### src/rtl/matmul_ctrl_pkg.sv
// Shared protocol constants and sequencer state encoding for the UART matrix-multiply controller.
package matmul_ctrl_pkg;

    localparam logic [7:0] CMD_MATRIX_MULT = 8'h01;
    localparam logic [7:0] RSP_ACK         = 8'hAA;
    localparam logic [7:0] RSP_NACK        = 8'h55;

    typedef enum logic [3:0] {
        IDLE,
        HDR,
        CHECK,
        ACK,
        NACK,
        LOAD,
        START,
        WAIT_DONE,
        RD,
        SEND
    } state_t;

endpackage

### src/rtl/uart_matmul_ctrl_asm.sv
// Collects four bytes MSB-first into a 32-bit word; word_valid pulses the cycle after the 4th byte.
module fp_byte_assembler
    import matmul_ctrl_pkg::*;
(
    input  logic        clk,
    input  logic        rst,
    input  logic        clear,
    input  logic        byte_valid,
    input  logic [7:0]  byte_in,
    output logic        word_valid,
    output logic [31:0] word
);

    logic [1:0]  cnt_q, cnt_d;
    logic [31:0] word_q, word_d;
    logic        valid_q, valid_d;

    always_comb begin
        cnt_d   = cnt_q;
        word_d  = word_q;
        valid_d = 1'b0;
        if (clear) begin
            cnt_d = 2'd0;
        end else if (byte_valid) begin
            word_d  = {word_q[23:0], byte_in};
            cnt_d   = cnt_q + 2'd1;
            valid_d = (cnt_q == 2'd3);
        end
    end

    always_ff @(posedge clk) begin
        if (rst) begin
            cnt_q   <= 2'd0;
            word_q  <= 32'd0;
            valid_q <= 1'b0;
        end else begin
            cnt_q   <= cnt_d;
            word_q  <= word_d;
            valid_q <= valid_d;
        end
    end

    assign word_valid = valid_q;
    assign word       = word_q;

endmodule

### src/rtl/uart_matmul_ctrl.sv
// Host-protocol sequencer: header check, A/H operand load, engine start, result streaming.
// Optional inter-byte timeout on HDR/LOAD is built when RX_TIMEOUT_EN is defined.
module uart_matmul_ctrl
    import matmul_ctrl_pkg::*;
#(
    parameter int MAX_DIM        = 8,
    parameter int ADDR_W         = $clog2(MAX_DIM * MAX_DIM),
    parameter int TIMEOUT_CYCLES = 1000000
) (
    input  logic              clk,
    input  logic              rst,
    input  logic              rx_done,
    input  logic [7:0]        rx_data,
    input  logic              tx_done,
    output logic              send_data,
    output logic [7:0]        tx_data,
    output logic              wr_en,
    output logic              wr_sel,
    output logic [ADDR_W-1:0] wr_addr,
    output logic [31:0]       wr_data,
    output logic [7:0]        dim_m,
    output logic [7:0]        dim_k,
    output logic [7:0]        dim_n,
    output logic              start,
    input  logic              done,
    output logic              rd_en,
    output logic [ADDR_W-1:0] rd_addr,
    input  logic [31:0]       rd_data,
    output logic              busy,
    output logic              err
);

    localparam logic [7:0] MAX_DIM_B = 8'(MAX_DIM);

    state_t              state_q, state_d;
    logic                send_q, send_d;
    logic [7:0]          tx_data_q, tx_data_d;
    logic [7:0]          dim_m_q, dim_m_d, dim_k_q, dim_k_d, dim_n_q, dim_n_d;
    logic                sel_q, sel_d;
    logic [ADDR_W-1:0]   addr_q, addr_d;
    logic [ADDR_W-1:0]   rd_addr_q, rd_addr_d;
    logic [1:0]          byte_idx_q, byte_idx_d;
    logic                first_q, first_d;
    logic [31:0]         result_q, result_d;

    logic                rx_state;
    logic                word_valid;
    logic [31:0]         word;
    logic                hdr_ok;
    logic [15:0]         a_last, h_last, c_last, wr_last;
    logic                tmo_hit;

    assign rx_state = (state_q == HDR) || (state_q == LOAD);

    fp_byte_assembler u_asm (
        .clk        (clk),
        .rst        (rst),
        .clear      (state_q == IDLE),
        .byte_valid (rx_done && rx_state),
        .byte_in    (rx_data),
        .word_valid (word_valid),
        .word       (word)
    );

    // Header word layout is {a_h, a_w, h_h, h_w}; it stays in the assembler while in CHECK.
    assign hdr_ok = (word[31:24] != 8'd0) && (word[23:16] != 8'd0) &&
                    (word[15:8]  != 8'd0) && (word[7:0]   != 8'd0) &&
                    (word[31:24] <= MAX_DIM_B) && (word[23:16] <= MAX_DIM_B) &&
                    (word[15:8]  <= MAX_DIM_B) && (word[7:0]   <= MAX_DIM_B) &&
                    (word[23:16] == word[15:8]);

    assign a_last  = ({8'd0, dim_m_q} * {8'd0, dim_k_q}) - 16'd1;
    assign h_last  = ({8'd0, dim_k_q} * {8'd0, dim_n_q}) - 16'd1;
    assign c_last  = ({8'd0, dim_m_q} * {8'd0, dim_n_q}) - 16'd1;
    assign wr_last = sel_q ? h_last : a_last;

`ifdef RX_TIMEOUT_EN
    localparam int TW = $clog2(TIMEOUT_CYCLES + 1);
    logic [TW-1:0] tmo_q, tmo_d;

    always_comb begin
        tmo_d   = (rx_state && !rx_done) ? tmo_q + TW'(1) : '0;
        tmo_hit = rx_state && !rx_done && (tmo_q == TW'(TIMEOUT_CYCLES - 1));
    end

    always_ff @(posedge clk) begin
        if (rst) tmo_q <= '0;
        else     tmo_q <= tmo_d;
    end
`else
    assign tmo_hit = 1'b0;
`endif

    always_comb begin
        state_d    = state_q;
        send_d     = 1'b0;
        tx_data_d  = tx_data_q;
        dim_m_d    = dim_m_q;
        dim_k_d    = dim_k_q;
        dim_n_d    = dim_n_q;
        sel_d      = sel_q;
        addr_d     = addr_q;
        rd_addr_d  = rd_addr_q;
        byte_idx_d = byte_idx_q;
        first_d    = first_q;
        result_d   = result_q;

        case (state_q)
            IDLE: begin
                sel_d     = 1'b0;
                addr_d    = '0;
                rd_addr_d = '0;
                if (rx_done) begin
                    if (rx_data == CMD_MATRIX_MULT) begin
                        state_d = HDR;
                    end else begin
                        state_d   = NACK;
                        send_d    = 1'b1;
                        tx_data_d = RSP_NACK;
                    end
                end
            end
            HDR: if (word_valid) state_d = CHECK;
            CHECK: begin
                send_d = 1'b1;
                if (hdr_ok) begin
                    state_d   = ACK;
                    tx_data_d = RSP_ACK;
                    dim_m_d   = word[31:24];
                    dim_k_d   = word[23:16];
                    dim_n_d   = word[7:0];
                end else begin
                    state_d   = NACK;
                    tx_data_d = RSP_NACK;
                end
            end
            ACK:  if (tx_done) state_d = LOAD;
            NACK: if (tx_done) state_d = IDLE;
            LOAD: begin
                if (word_valid) begin
                    if (16'(addr_q) == wr_last) begin
                        addr_d = '0;
                        if (!sel_q) sel_d = 1'b1;
                        else        state_d = START;
                    end else begin
                        addr_d = addr_q + ADDR_W'(1);
                    end
                end
            end
            START:     state_d = WAIT_DONE;
            WAIT_DONE: if (done) state_d = RD;
            RD: begin
                state_d    = SEND;
                byte_idx_d = 2'd0;
                first_d    = 1'b1;
            end
            SEND: begin
                // result_q shifts left per byte so the next byte to send always sits in [23:16].
                if (first_q) begin
                    first_d   = 1'b0;
                    result_d  = rd_data;
                    tx_data_d = rd_data[31:24];
                    send_d    = 1'b1;
                end else if (tx_done) begin
                    if (byte_idx_q == 2'd3) begin
                        if (16'(rd_addr_q) == c_last) begin
                            state_d = IDLE;
                        end else begin
                            rd_addr_d = rd_addr_q + ADDR_W'(1);
                            state_d   = RD;
                        end
                    end else begin
                        byte_idx_d = byte_idx_q + 2'd1;
                        tx_data_d  = result_q[23:16];
                        result_d   = {result_q[23:0], 8'h00};
                        send_d     = 1'b1;
                    end
                end
            end
            default: state_d = IDLE;
        endcase

        if (tmo_hit) state_d = IDLE;
    end

    always_ff @(posedge clk) begin
        if (rst) begin
            state_q    <= IDLE;
            send_q     <= 1'b0;
            tx_data_q  <= 8'd0;
            dim_m_q    <= 8'd0;
            dim_k_q    <= 8'd0;
            dim_n_q    <= 8'd0;
            sel_q      <= 1'b0;
            addr_q     <= '0;
            rd_addr_q  <= '0;
            byte_idx_q <= 2'd0;
            first_q    <= 1'b0;
            result_q   <= 32'd0;
        end else begin
            state_q    <= state_d;
            send_q     <= send_d;
            tx_data_q  <= tx_data_d;
            dim_m_q    <= dim_m_d;
            dim_k_q    <= dim_k_d;
            dim_n_q    <= dim_n_d;
            sel_q      <= sel_d;
            addr_q     <= addr_d;
            rd_addr_q  <= rd_addr_d;
            byte_idx_q <= byte_idx_d;
            first_q    <= first_d;
            result_q   <= result_d;
        end
    end

    assign send_data = send_q;
    assign tx_data   = tx_data_q;
    assign wr_en     = (state_q == LOAD) && word_valid;
    assign wr_sel    = sel_q;
    assign wr_addr   = addr_q;
    assign wr_data   = word;
    assign dim_m     = dim_m_q;
    assign dim_k     = dim_k_q;
    assign dim_n     = dim_n_q;
    assign start     = (state_q == START);
    assign rd_en     = (state_q == RD);
    assign rd_addr   = rd_addr_q;
    assign busy      = (state_q != IDLE);
    assign err       = ((state_q == NACK) && tx_done) || tmo_hit;

endmodule

### config.mk
export PLATFORM = asap7
export DESIGN_NAME = uart_matmul_ctrl
export DESIGN_NICKNAME = d
export VERILOG_FILES = /design/src/rtl/matmul_ctrl_pkg.sv /design/src/rtl/uart_matmul_ctrl_asm.sv /design/src/rtl/uart_matmul_ctrl.sv
export SDC_FILE = /design/constraint.sdc
export NUM_CORES = 1
export LEC_CHECK = 0
export ABC_AREA = 0
export BUFFER_PORTS_ARGS = -buffer_cell BUFx2_ASAP7_75t_R
export CAP_MARGIN = 20
export CELL_PAD_IN_SITES_DETAIL_PLACEMENT = 0
export CELL_PAD_IN_SITES_GLOBAL_PLACEMENT = 1
export CORE_AREA = 2 2 22.4 22.6
export CORNER = TC
export DETAILED_ROUTE_END_ITERATION = 12
export DIE_AREA = 0 0 24.4 24.6
export HOLD_SLACK_MARGIN = 6.0
export PLACE_DENSITY_LB_ADDON = 0.1
export SYNTH_ARGS = -nofsm -noshare
export SYNTH_HDL_FRONTEND = slang
export SYNTH_SLANG_ARGS = --single-unit
### constraint.sdc
# times in ps, capacitances in fF
create_clock -name clk -period 1030 [get_ports clk]
set_input_delay 309 -clock clk [delete_from_list [all_inputs] [get_ports clk]]
set_output_delay 309 -clock clk [all_outputs]
set_load 0.5 [all_outputs]
# Word level (Yosys, flattened, before mapping)
# Cells that the tools add are included.
# classes
addsub,7
mul,3
n_lt_le_gt_ge,4
eq_ne,32
mux,48
n_bitwise,2
n_reduce_logical,34
# op_table
op,n
2-to-1 mux 24 bit,3
multiplier 8 x 8 -> 16 bit,3
2-to-1 mux 4 bit,12
2-to-1 mux 8 bit,6
"subtractor 16 x 1 -> 16 bit, second input constant",3
one-hot mux 4 bit (10 select lines),1
2-to-1 mux 6 bit,6
== test 6 x 16 -> 1 bit,2
"less-or-equal comparator 8 x 4 -> 1 bit, second input constant",4
nonzero test 8 bit,4
"!= test 2 bit, second input constant",13
one-hot mux 6 bit (2 select lines),2
one-hot mux 8 bit (3 select lines),1
"== test 4 x 3 -> 1 bit, second input constant",4
2-to-1 mux 16 bit,1
"adder 6 x 1 -> 6 bit, second input constant",2
logical AND 1 bit,11
AND reduction 11 bit,1
AND reduction 5 bit,2
"== test 4 x 2 -> 1 bit, second input constant",2
"== test 4 bit, second input constant",2
"== test 8 x 1 -> 1 bit, second input constant",1
== test 8 bit,1
nonzero test 2 bit,4
21 further kinds,39
# word_totals
ff_bits,112
inputBits,45
out_inout_bits,83
wordCells,145

# Depth between registers and ports, before layout
# Gate-level depths: netlist of run 1.
# logic_depth
word_depth,11
mapped_depth,27

# Modules after synthesis
# Synthesis of run 1 repeated with hierarchy kept, for this count alone.
# hier_totals
hier_cells,1639
area_unflattened_um2,193.156
# by_module_without_submodules
module,instances,cells_each,area_each_um2,seq_area_each_um2
uart_matmul_ctrl,1,1482,171.738,22.453
fp_byte_assembler,1,157,21.418,10.206

# Worst setup path after synthesis of run 1
# No wires, ideal clock.
# synth_path
path_type,register -> register
from,"register dim_m_q[5], in the netlist dim_m[5]"
to,"register addr_q[1], in the netlist wr_addr[1]"
setup_ps,20.6
arrival_time_ps,892.2
t_required_ps,1009.4
setup_slack_ps,117.2
path_stages_with_launch,28
path_cell_list,DFFHQNx1 BUFx2 BUFx2 BUFx2 NOR2x1 FAx1 INVx1 FAx1 INVx1 XNOR2x2 XNOR2x2 FAx1 INVx1 OA21x2 AO21x1 AOI22x1 FAx1 INVx1 MAJx2 AOI211x1 OA22x2 AO32x1 AO32x1 AO32x1 XOR2x2 OR5x1 AO31x2 AND4x1
# synth_between
elab_chain_len,7
# synth_rtl
item,line,text
from (decl),uart_matmul_ctrl.sv:38,"logic [7:0] dim_m_q, dim_m_d, dim_k_q, dim_k_d, dim_n_q, dim_n_d;"
from (signal assigned),uart_matmul_ctrl.sv:204,dim_m_q <= dim_m_d;
multiplier 8 x 8 -> 16 bit,uart_matmul_ctrl.sv:72,"assign a_last = ({8'd0, dim_m_q} * {8'd0, dim_k_q}) - 16'd1;"
subtractor 16 x 1 -> 16 bit,uart_matmul_ctrl.sv:72,
2-to-1 mux 16 bit,uart_matmul_ctrl.sv:75,assign wr_last = sel_q ? h_last : a_last;
== test 6 x 16 -> 1 bit,uart_matmul_ctrl.sv:141,if (16'(addr_q) == wr_last) begin
2-to-1 mux 6 bit,uart_matmul_ctrl.sv:141,
2-to-1 mux 6 bit,uart_matmul_ctrl.sv:140,if (word_valid) begin
one-hot mux 6 bit (2 select lines),uart_matmul_ctrl.sv:108,case (state_q)
to (signal assigned),uart_matmul_ctrl.sv:208,addr_q <= addr_d;
to (decl),uart_matmul_ctrl.sv:40,"logic [ADDR_W-1:0] addr_q, addr_d;"
# Every way passes these cells. The select of a mux whose other input is x is not followed.
# A chain may end at the register's enable or synchronous reset.

# Worst setup path after layout of run 1
# layout_path
from,"register dim_m_q[1], in the netlist dim_m[1]"
to,register state_q[1]
# layout_between
elab_chain_len,6
# layout_rtl
item,line,text
multiplier 8 x 8 -> 16 bit,uart_matmul_ctrl.sv:72,
subtractor 16 x 1 -> 16 bit,uart_matmul_ctrl.sv:72,
2-to-1 mux 16 bit,uart_matmul_ctrl.sv:75,
== test 6 x 16 -> 1 bit,uart_matmul_ctrl.sv:141,
!= test 2 bit (no line),n/a,
AND reduction 11 bit (no line),n/a,
to (signal assigned),uart_matmul_ctrl.sv:201,state_q <= state_d;
to (decl),uart_matmul_ctrl.sv:35,"state_t state_q, state_d;"
# Every way passes these cells.

==> flow_summary_export.csv, run 1 <==
group,metric,value,unit
outcome,outcome,"finished clean",
clock_tree,cts_hold_repair.buffers,0,
sta,max_freq,1070,MHz
drt,viasPerCell,7.80,
worst_setup_path,endpoint_kind,"flip-flop",
sta,grt_setup_unrepaired,"no",
clock_tree,postCtsSetupRepairBufs,0,
sta,skew,7.19,ps
synthesis,yosysSeqAreaShare,0.167,
sta,setup_violations,0,
layout,drive_above_1_share,0.398,
synthesis,ys_warn_count,1,
drt,num_vias,14700,
floorplan,die_area,600,sq um
grt,grt_overflow,0,
clock_tree,cts-root-buf,"BUFx4",
job,maxCapViolCount,0,
clock_tree,max-clock-path-buffers,2,
worst_setup_path,slowest_delay,121,ps
floorplan,die_h,24.6,um
drt,dr.pass1.iters,4,
layout,nets,1873,
layout,area_growth,5.39,%
grt,grt.total_usage,0.0947,
synthesis,synth_comb_area_leader,"simple AND/OR/NAND/NOR gates",
synthesis,synth_seq_cells,112,
sta,fin_crit,931,ps
pwr,total_power,0.000248,W
floorplan,io_pins,128,
worst_setup_path,path_cells,"INVx1 -> OA211x2 -> OR2x2 -> XNOR2x2 -> XNOR2x2 -> FAx1 -> INVx1 -> OA21x2 -> AO21x1 -> AOI22x1 -> FAx1 -> XNOR2x2 -> OR3x1 -> OA21x2 -> OR5x1 -> OR4x1 -> OR3x1 -> OAI22x1 -> OA21x2 -> OA21x2",
clock_tree,clkTransAtPathRegs,35,ps
clock_tree,insertion_delay,73,ps
pwr,p_leak,230,nW
worst_setup_path,required,1089,ps
clock_tree,clock-sinks,112,
synthesis,synthSimpleGateAreaFrac,0.254,
layout,antenna_cells,0,
synthesis,syn_area,196,sq um
grt,first_global_vias,13400,
placed_design,port_buffers,127,
worst_setup_path,worstSetupPathType,"flip-flop to flip-flop",
worst_setup_path,critPathLaunchType,"flip-flop",
drt,drc_errors,0,
grt,grt_start_max_net_pins,61,
floorplan,row_count,75,
placed_design,gp_congestion,0.590,
placed_design,dpl.hpwl,3.86,mm
drt,routed_wl,4.81,mm
pwr,ir_drop,832,uV
sta,slew_headroom,0.212,
pwr,pwr_density_cell,1200,mW/mm^2
layout,n_fill_cell,2338,
clock_tree,h-tree-depth,3,
drt,drtIter0Drc,337,
sta,hold_violations,0,
floorplan,start_util,0.477,
synthesis,synth_xor_area_frac,0.133,
worst_setup_path,path_buf_inv,2,
drt,routedWlPerCell,2.56,um
clock_tree,cts_tree,"built",
sta,finalSetupTns,0,ps
synthesis,ys_types,44,
worst_setup_path,worst-endpoint-arrival,990,ps
sta,fin_crit_sh,0.904,
synthesis,syn_nets,1817,
clock_tree,numCtsBuffers,9,
floorplan,die_w,24.4,um
synthesis,yosys.area_share.adder,0.132,
worst_setup_path,cp_slowest_cell,"FAx1",
synthesis,synth_compound_area_frac,0.214,
synthesis,synthCells,1668,
drt,ant_nets,0,
worst_setup_path,crit_fanout,16,
hold_path,hold_class,"flip-flop to flip-flop",
clock_tree,cts_resized,0,
synthesis,syn_avg_cell_area,0.117,sq um
worst_setup_path,worst_path_most_repeated_cell,"OA21x2",
sta,tightest_slew,252,ps
grt,grt_pass1_wl,7.32,mm
worst_setup_path,crit_family,"compound AO/OA/AOI/OAI gates",
sta,slew_violations,0,
floorplan,design.core.area,411,sq um
## worst register-to-register path, stage by stage (launching register included)
cell,delay [ps]
DFFHQNx1,115
INVx1,58
OA211x2,56
OR2x2,31
XNOR2x2,34
XNOR2x2,36
FAx1,121
INVx1,54
OA21x2,31
AO21x1,17
AOI22x1,15
FAx1,39
XNOR2x2,46
OR3x1,29
OA21x2,18
OR5x1,44
OR4x1,40
OR3x1,32
OAI22x1,44
OA21x2,38
OA21x2,21
## worst paths after layout
kind,startpoint,end,slack (ps),cells after the start
setup reg to reg,dim_m[1],state_q[1],99,20
hold reg to reg,result_q[8],result_q[8],56,1
hold / removal,result_q[8],result_q[8],56,1
setup / recovery,dim_m[1],state_q[1],99,20
## Yosys cell counts (all sizes together)
master,instances,share of area
OR3,50,0.022
OAI21,25,0.015
AND2,49,0.022
OA22,7,0.0052
AOI221,2,0.0021
AND5,4,0.0024
NAND3,6,0.0049
AND3,46,0.021
DFFHQN,112,0.17
OA31,6,0.0067
OA211,111,0.066
AO32,21,0.013
OR4,28,0.015
NOR2,152,0.068
XNOR2,125,0.10
OR2,83,0.037
BUF,116,0.047
AO33,1,0.00074
XOR2,37,0.030
AOI21,15,0.0089
INV,231,0.052
AO31,1,0.0012
AND4,25,0.013
AOI211,21,0.019
FA,104,0.11
AO21,76,0.034
AO221,7,0.0052
OA21,58,0.030
NAND2,85,0.038
AO22,5,0.0033
NOR3,5,0.0041
OAI22,3,0.0022
OR5,12,0.0071
MAJ,36,0.024
AOI22,3,0.0022
## where the power goes
part / leakage (nW) / internal, W / switching [W]
clock: 3.76 / 0.0000480 / 0.0000479
combinational: 202 / 0.00000969 / 0.0000109
sequential: 24.6 / 0.000129 / 0.00000167
total: 230 / 0.000187 / 0.0000605
## placed cells by master (no fill, tap or decap), drive strengths merged, types with 58 or more instances in the layout
| cell | Yosys | routed |
|---|---|---|
| AO21 | 76 | 76 |
| BUF | 116 | 174 |
| DFFHQN | 112 | 112 |
| FA | 104 | 104 |
| INV | 231 | 232 |
| NAND2 | 85 | 85 |
| NOR2 | 152 | 152 |
| OA21 | 58 | 58 |
| OA211 | 111 | 111 |
| OR2 | 83 | 83 |
| XNOR2 | 125 | 125 |
## metal layers
layer,part of all wire,up-vias,global-route usage,routed length [um]
M5,0.023,0,0.0187,113
M7,0,-,0,0
M1,-,5432,-,-
M4,0.090,95,0.0281,433
M2,0.37,8371,0.210,1770
M3,0.52,759,0.201,2500
M6,0,0,0,0
## state kept, by name, summed over array words and instances (netlist names)
register          cells
dim_k                 8
dim_n                 8
wr_addr               6
tx_data               8
dim_m                 8
rd_addr               6
result_q             24
u_asm.word_valid      1
first_q               1
byte_idx_q            2
send_data             1
u_asm.cnt_q           2
u_asm.word           32
wr_sel                1
state_q               4
## per-stage QoR
stage	setup slack (ps)	hold WS, ps	util	cell area [sq um]	instances
after global placement	114	57.2	0.495	203	1863
after CTS	107	56.9	0.502	207	1879
after detailed placement	108	56.9	0.495	203	1863
after floorplan	117	55.2	-	196	1668
final	99.1	56.5	0.502	207	1879
after global routing	67.7	58.5	0.502	207	1879
## cell type report
class	instances	area, sq um	share of cell area
well taps	150	4.37	0.0212
clock buffers	13	2.30	0.0112
repair buffers	161	12.3	0.0598
inverters	231	10.2	0.0494
multi-input cells	1209	144	0.696
flip-flops and latches	112	32.7	0.158
clock inverters	3	0.787	0.00381
## logic make-up (layout without fill, tap and decap cells)
kind of cell | count (synthesis) | count (layout)
AND/OR/NAND/NOR | 545 | 545
AO/OA/AOI/OAI | 362 | 362
buffers and inverters | 347 | 408
XOR/XNOR | 162 | 162
adder cells (fa/ha/maj) | 140 | 140
flip-flops | 112 | 112
Power figures use the tool's default switching activity.
==> run 2, diff against run 1 <==
==> constraint.sdc (replaced) <==
# times in ps, capacitances in fF
create_clock -name clk -period 1030 [get_ports clk]
set_input_delay 103 -clock clk [delete_from_list [all_inputs] [get_ports clk]]
set_output_delay 103 -clock clk [all_outputs]
set_load 0.5 [all_outputs]
==> run 2 against run 1 <==
- cell count is the same
- highest routed layer unchanged
- sequential cell count is the same
- global-route usage is essentially flat
- worst setup slack lost 1.6 ps
- sequential share of layout area grew 0.056 points
- clock power shrank 24%
- clock skew shrank 0.42 ps
- fmax shrank 0.17%
- sequential power is essentially flat
- worst hold slack lost 0.41 ps
==> flow_summary_export.csv, run 2 (same netlist as run 1, synthesis figures left out) <==
group,metric,value,unit
outcome,outcome,"finished clean",
clock_tree,cts-root-buf,"BUFx4",
worst_setup_path,worstSetupPathType,"flip-flop to flip-flop",
worst_setup_path,endpoint_kind,"flip-flop",
placed_design,gp_congestion,0.581,
layout,antenna_cells,0,
clock_tree,clock-sinks,112,
layout,n_fill_cell,2315,
grt,grt_overflow,0,
drt,viasPerCell,7.79,
sta,tightest_slew,250,ps
job,maxCapViolCount,0,
drt,routed_wl,4.79,mm
floorplan,die_area,600,sq um
clock_tree,max-clock-path-buffers,2,
clock_tree,h-tree-depth,3,
layout,largest_reg_flops,32,
pwr,ir_drop,716,uV
grt,grt.total_usage,0.0943,
clock_tree,clkTransAtPathRegs,36,ps
layout,area_growth,5.02,%
floorplan,io_pins,128,
worst_setup_path,required,1090,ps
floorplan,row_count,75,
sta,slew_headroom,0.220,
floorplan,die_w,24.4,um
grt,grt_pass1_wl,7.30,mm
drt,drc_errors,0,
grt,grt_start_max_net_pins,62,
layout,drive_above_1_share,0.398,
sta,grt_setup_unrepaired,"no",
sta,fin_crit_sh,0.905,
worst_setup_path,critPathLaunchType,"flip-flop",
clock_tree,cts_tree,"built",
clock_tree,insertion_delay,74,ps
drt,dr.pass1.iters,4,
floorplan,design.core.area,411,sq um
drt,drtIter0Drc,363,
clock_tree,numCtsBuffers,9,
hold_path,hold_class,"flip-flop to flip-flop",
layout,reg_top3,"u_asm.word: 32 flops, result_q: 24 flops",
sta,holdWs,56.1,ps
floorplan,start_util,0.477,
clock_tree,cts_resized,0,
sta,setup_violations,0,
clock_tree,cts_hold_repair.buffers,0,
floorplan,die_h,24.6,um
grt,first_global_vias,13200,
worst_setup_path,crit_fanout,13,
drt,routedWlPerCell,2.55,um
drt,num_vias,14600,
sta,skew,6.77,ps
layout,nets,1873,
worst_setup_path,worst-endpoint-arrival,993,ps
pwr,pwr_density_cell,1090,mW/mm^2
placed_design,port_buffers,127,
layout,regMostFlops,"u_asm.word",
pwr,p_leak,229,nW
sta,hold_violations,0,
sta,fin_crit,933,ps
layout,final_common_cell,"INVx1",
clock_tree,postCtsSetupRepairBufs,0,
placed_design,dpl.hpwl,3.86,mm
drt,ant_nets,0,
sta,max_freq,1070,MHz
sta,slew_violations,0,
layout,most-common-layout-cells,"INVx1, NOR2x1, BUFx2, XNOR2x2, DFFHQNx1",
sta,finalSetupTns,0,ps
run 2: cell types whose count changed in the layout (fill, tap and decap cells not counted), sizes merged:
cell / delta
BUF: -4
CKINVDC: +1
INV: +3
run 2: path summary, 6_finish.rpt:
check / depth (start not counted) / to / startpoint / slack (ps)
hold reg to reg: 1 / result_q[8] / result_q[8] / 56
hold / removal: 1 / result_q[8] / result_q[8] / 56
setup reg to reg: 22 / state_q[2] / dim_k[4] / 97
setup / recovery: 22 / state_q[2] / dim_k[4] / 97
run 2: layer usage:
metal  up-vias  routed length [um]  global-route usage
M1        5432                   -                   -
M2        8468                1810               0.210
M3         653                2480               0.198
M4          87                 393              0.0298
M5           0                 110              0.0180
M6           0                   0                   0
M7           -                   0                   0
run 2: cell type report:
cell class / instances / area (sq um) / area share
multi-input combinational: 1209 / 144 / 0.699
sequential: 112 / 32.7 / 0.159
timing repair buffer: 161 / 12.3 / 0.0600
inverter: 231 / 10.2 / 0.0496
tap: 150 / 4.37 / 0.0213
clock inverter: 7 / 1.44 / 0.00701
clock buffer: 9 / 0.919 / 0.00446
run 2: power by group:
group          internal, W   total, W  switching, W
registers         0.000129   0.000131    0.00000167
logic           0.00000968  0.0000208     0.0000109
clock network    0.0000213  0.0000728     0.0000514
total             0.000160   0.000225     0.0000640
run 2: worst max-delay path, cell delays in order, from the launching register on:
cell      delay, ps
DFFHQNx1         94
BUFx3            51
OR4x1            42
INVx1            14
FAx1             44
INVx1            20
XNOR2x2          38
XNOR2x2          30
FAx1            118
INVx1            53
OA21x2           31
AO21x1           17
AOI22x1          14
FAx1             39
XNOR2x2          46
OR3x1            29
OA21x2           19
OR5x1            43
OR4x1            40
OR3x1            32
OAI22x1          43
OA21x2           34
OA21x2           21
run 2: stage by stage:
step | instance area, sq um | cells | utilization | total power, W | setup slack, ps
global placement | 203 | 1863 | 0.495 | 0.000158 | 111
global route | 206 | 1879 | 0.500 | 0.000230 | 68.3
detailed placement | 203 | 1863 | 0.495 | 0.000158 | 107
finish | 206 | 1879 | 0.500 | 0.000225 | 97.5
floorplan | 196 | 1668 | - | 0.000151 | 117
CTS | 206 | 1879 | 0.500 | 0.000226 | 104
==> run 3, diff against run 2 <==
- BUFFER_PORTS_ARGS: -buffer_cell BUFx2_ASAP7_75t_R -> default
- CORE_AREA: 2 2 22.4 22.6 -> 2 2 21.8 22
- DIE_AREA: 0 0 24.4 24.6 -> 0 0 23.8 24
- DONT_BUFFER_PORTS: default -> 1
==> run 3 against run 2 <==
- utilization grew 0.53 points
- die area shrank 4.8%
- worst setup slack lost 9.5 ps
- critical path depth grew 3
- critical path type unchanged
- largest power group unchanged
==> flow_summary_export.csv, run 3 (same netlist as run 1, synthesis figures left out) <==
group,metric,value,unit
drt,drt-m2-wl,1.76,mm
floorplan,design.core.area,388,sq um
clock_tree,postCtsSetupRepairBufs,0,
worst_setup_path,slowest_delay,117,ps
sta,grt_setup_unrepaired,"no",
drt,routed_wl,4.72,mm
clock_tree,cts_tree,"built",
layout,final_common_cell,"INVx1",
pwr,p_seq_frac,0.598,
worst_setup_path,path_buf_inv,5,
worst_setup_path,cp_slowest_cell,"FAx1",
clock_tree,max-clock-path-buffers,2,
drt,m4WireLength,470,um
layout,reg_top3,"u_asm.word: 32 flops, result_q: 24 flops",
outcome,outcome,"finished clean",
pwr,p_sw,0.0000617,W
layout,drive_above_1_share,0.352,
clock_tree,clock-sinks,112,
floorplan,die_area,571,sq um
floorplan,die_w,23.8,um
layout,n_fill_cell,2161,
grt,first_global_vias,12600,
worst_setup_path,crit_fanout,22,
layout,largest_reg_flops,32,
pwr,ir_drop,639,uV
clock_tree,numCtsBuffers,9,
sta,fin_crit,942,ps
layout,stdcell_area,197,sq um
layout,antenna_cells,0,
floorplan,row_count,73,
drt,viasPerCell,8.02,
grt,grt_start_max_net_pins,87,
drt,dr.pass1.iters,4,
pwr,p_comb_frac,0.070,
pwr,intPower,0.000157,W
placed_design,port_buffers,0,
sta,hold_violations,0,
floorplan,die_h,24,um
sta,setup_violations,0,
sta,skew,5.98,ps
worst_setup_path,crit_family,"compound AO/OA/AOI/OAI gates",
sta,holdWs,19.1,ps
sta,slew_violations,0,
clock_tree,clkTransAtPathRegs,36,ps
pwr,total_power,0.000219,W
worst_setup_path,critPathLaunchType,"flip-flop",
worst_setup_path,required,1089,ps
grt,grt_pass1_wl,7.15,mm
placed_design,place_ws,102,ps
placed_design,gp_congestion,0.610,
drt,routed-wl-m3,2.35,mm
clock_tree,cts_resized,0,
job,maxCapViolCount,0,
clock_tree,insertion_delay,73,ps
layout,most-common-layout-cells,"INVx1, NOR2x1, XNOR2x2, DFFHQNx1, OA211x2",
placed_design,dpl_cell_area,194,sq um
worst_setup_path,worst-endpoint-arrival,1001,ps
layout,area_growth,0.290,%
pwr,clockPowerShare,0.332,
drt,num_vias,14000,
placed_design,dpl.hpwl,3.76,mm
sta,max_freq,1060,MHz
sta,layout_setup_ws,87.9,ps
pwr,pwr_density_cell,1120,mW/mm^2
drt,drtIter0Drc,372,
hold_path,hold_class,"input port to flip-flop",
sta,finalSetupTns,0,ps
layout,regMostFlops,"u_asm.word",
clock_tree,h-tree-depth,3,
layout,nets,1749,
pwr,p_leak,216,nW
sta,tightest_slew,257,ps
worst_setup_path,endpoint_kind,"flip-flop",
drt,ant_nets,0,
pwr,switching_share,0.281,
clock_tree,cts-root-buf,"BUFx4",
drt,routedWlPerCell,2.69,um
worst_setup_path,worstSetupPathType,"flip-flop to flip-flop",
sta,fin_crit_sh,0.915,
clock_tree,cts_hold_repair.buffers,0,
floorplan,io_pins,128,
floorplan,start_util,0.504,
sta,slew_headroom,0.198,
drt,drc_errors,0,
grt,grt_overflow,0,
grt,grt.total_usage,0.0975,
==> run 3: cell count changes in the layout (fill, tap and decap cells not counted) <==
cell / previous run / this run
BUFx3: 32 / 34
INVx5: 0 / 1
BUFx6f: 2 / 3
CKINVDCx8: 1 / 0
BUFx2: 127 / 1
INVx3: 2 / 1
==> run 3: worst paths after layout <==
kind                                   from     endpoint  slack [ps]  depth (start not counted)
worst max-delay path               dim_k[0]   wr_addr[3]          88                         25
worst min-delay path                    rst   rd_addr[0]          19                          1
worst max register to register     dim_k[0]   wr_addr[3]          88                         25
worst min register to register  result_q[9]  result_q[9]          56                          1
==> run 3: final cells by class <==
cell class	count	area, sq um	area share
clock buffer	10	0.991	0.00505
clock inverter	6	1.15	0.00586
inverter	231	10.2	0.0519
multi-input combinational	1209	144	0.732
sequential	112	32.7	0.166
tap	146	4.26	0.0217
timing repair buffer	37	3.41	0.0174
==> run 3: per-stage QoR <==
stage               utilization  instances
floorplan                     -       1668
global placement          0.500       1735
detailed placement        0.500       1735
CTS                       0.506       1751
global route              0.506       1751
finish                    0.506       1751
==> run 3: layer usage <==
layer,GRT usage,vias to the layer above,part of all wire
M4,0.0347,99,0.10
M3,0.200,709,0.50
M1,-,5180,-
M6,0,0,0.00021
M2,0.218,8053,0.37
M5,0.0196,2,0.028
M7,0,-,0
==> run 3: power groups by stage <==
stage               clock (W)  combinational [W]  sequential, W
detailed placement          0          0.0000154       0.000137
floorplan                   0          0.0000154       0.000136
global route        0.0000773          0.0000163       0.000131
finish              0.0000728          0.0000154       0.000131
CTS                 0.0000736          0.0000155       0.000131
global placement            0          0.0000155       0.000137
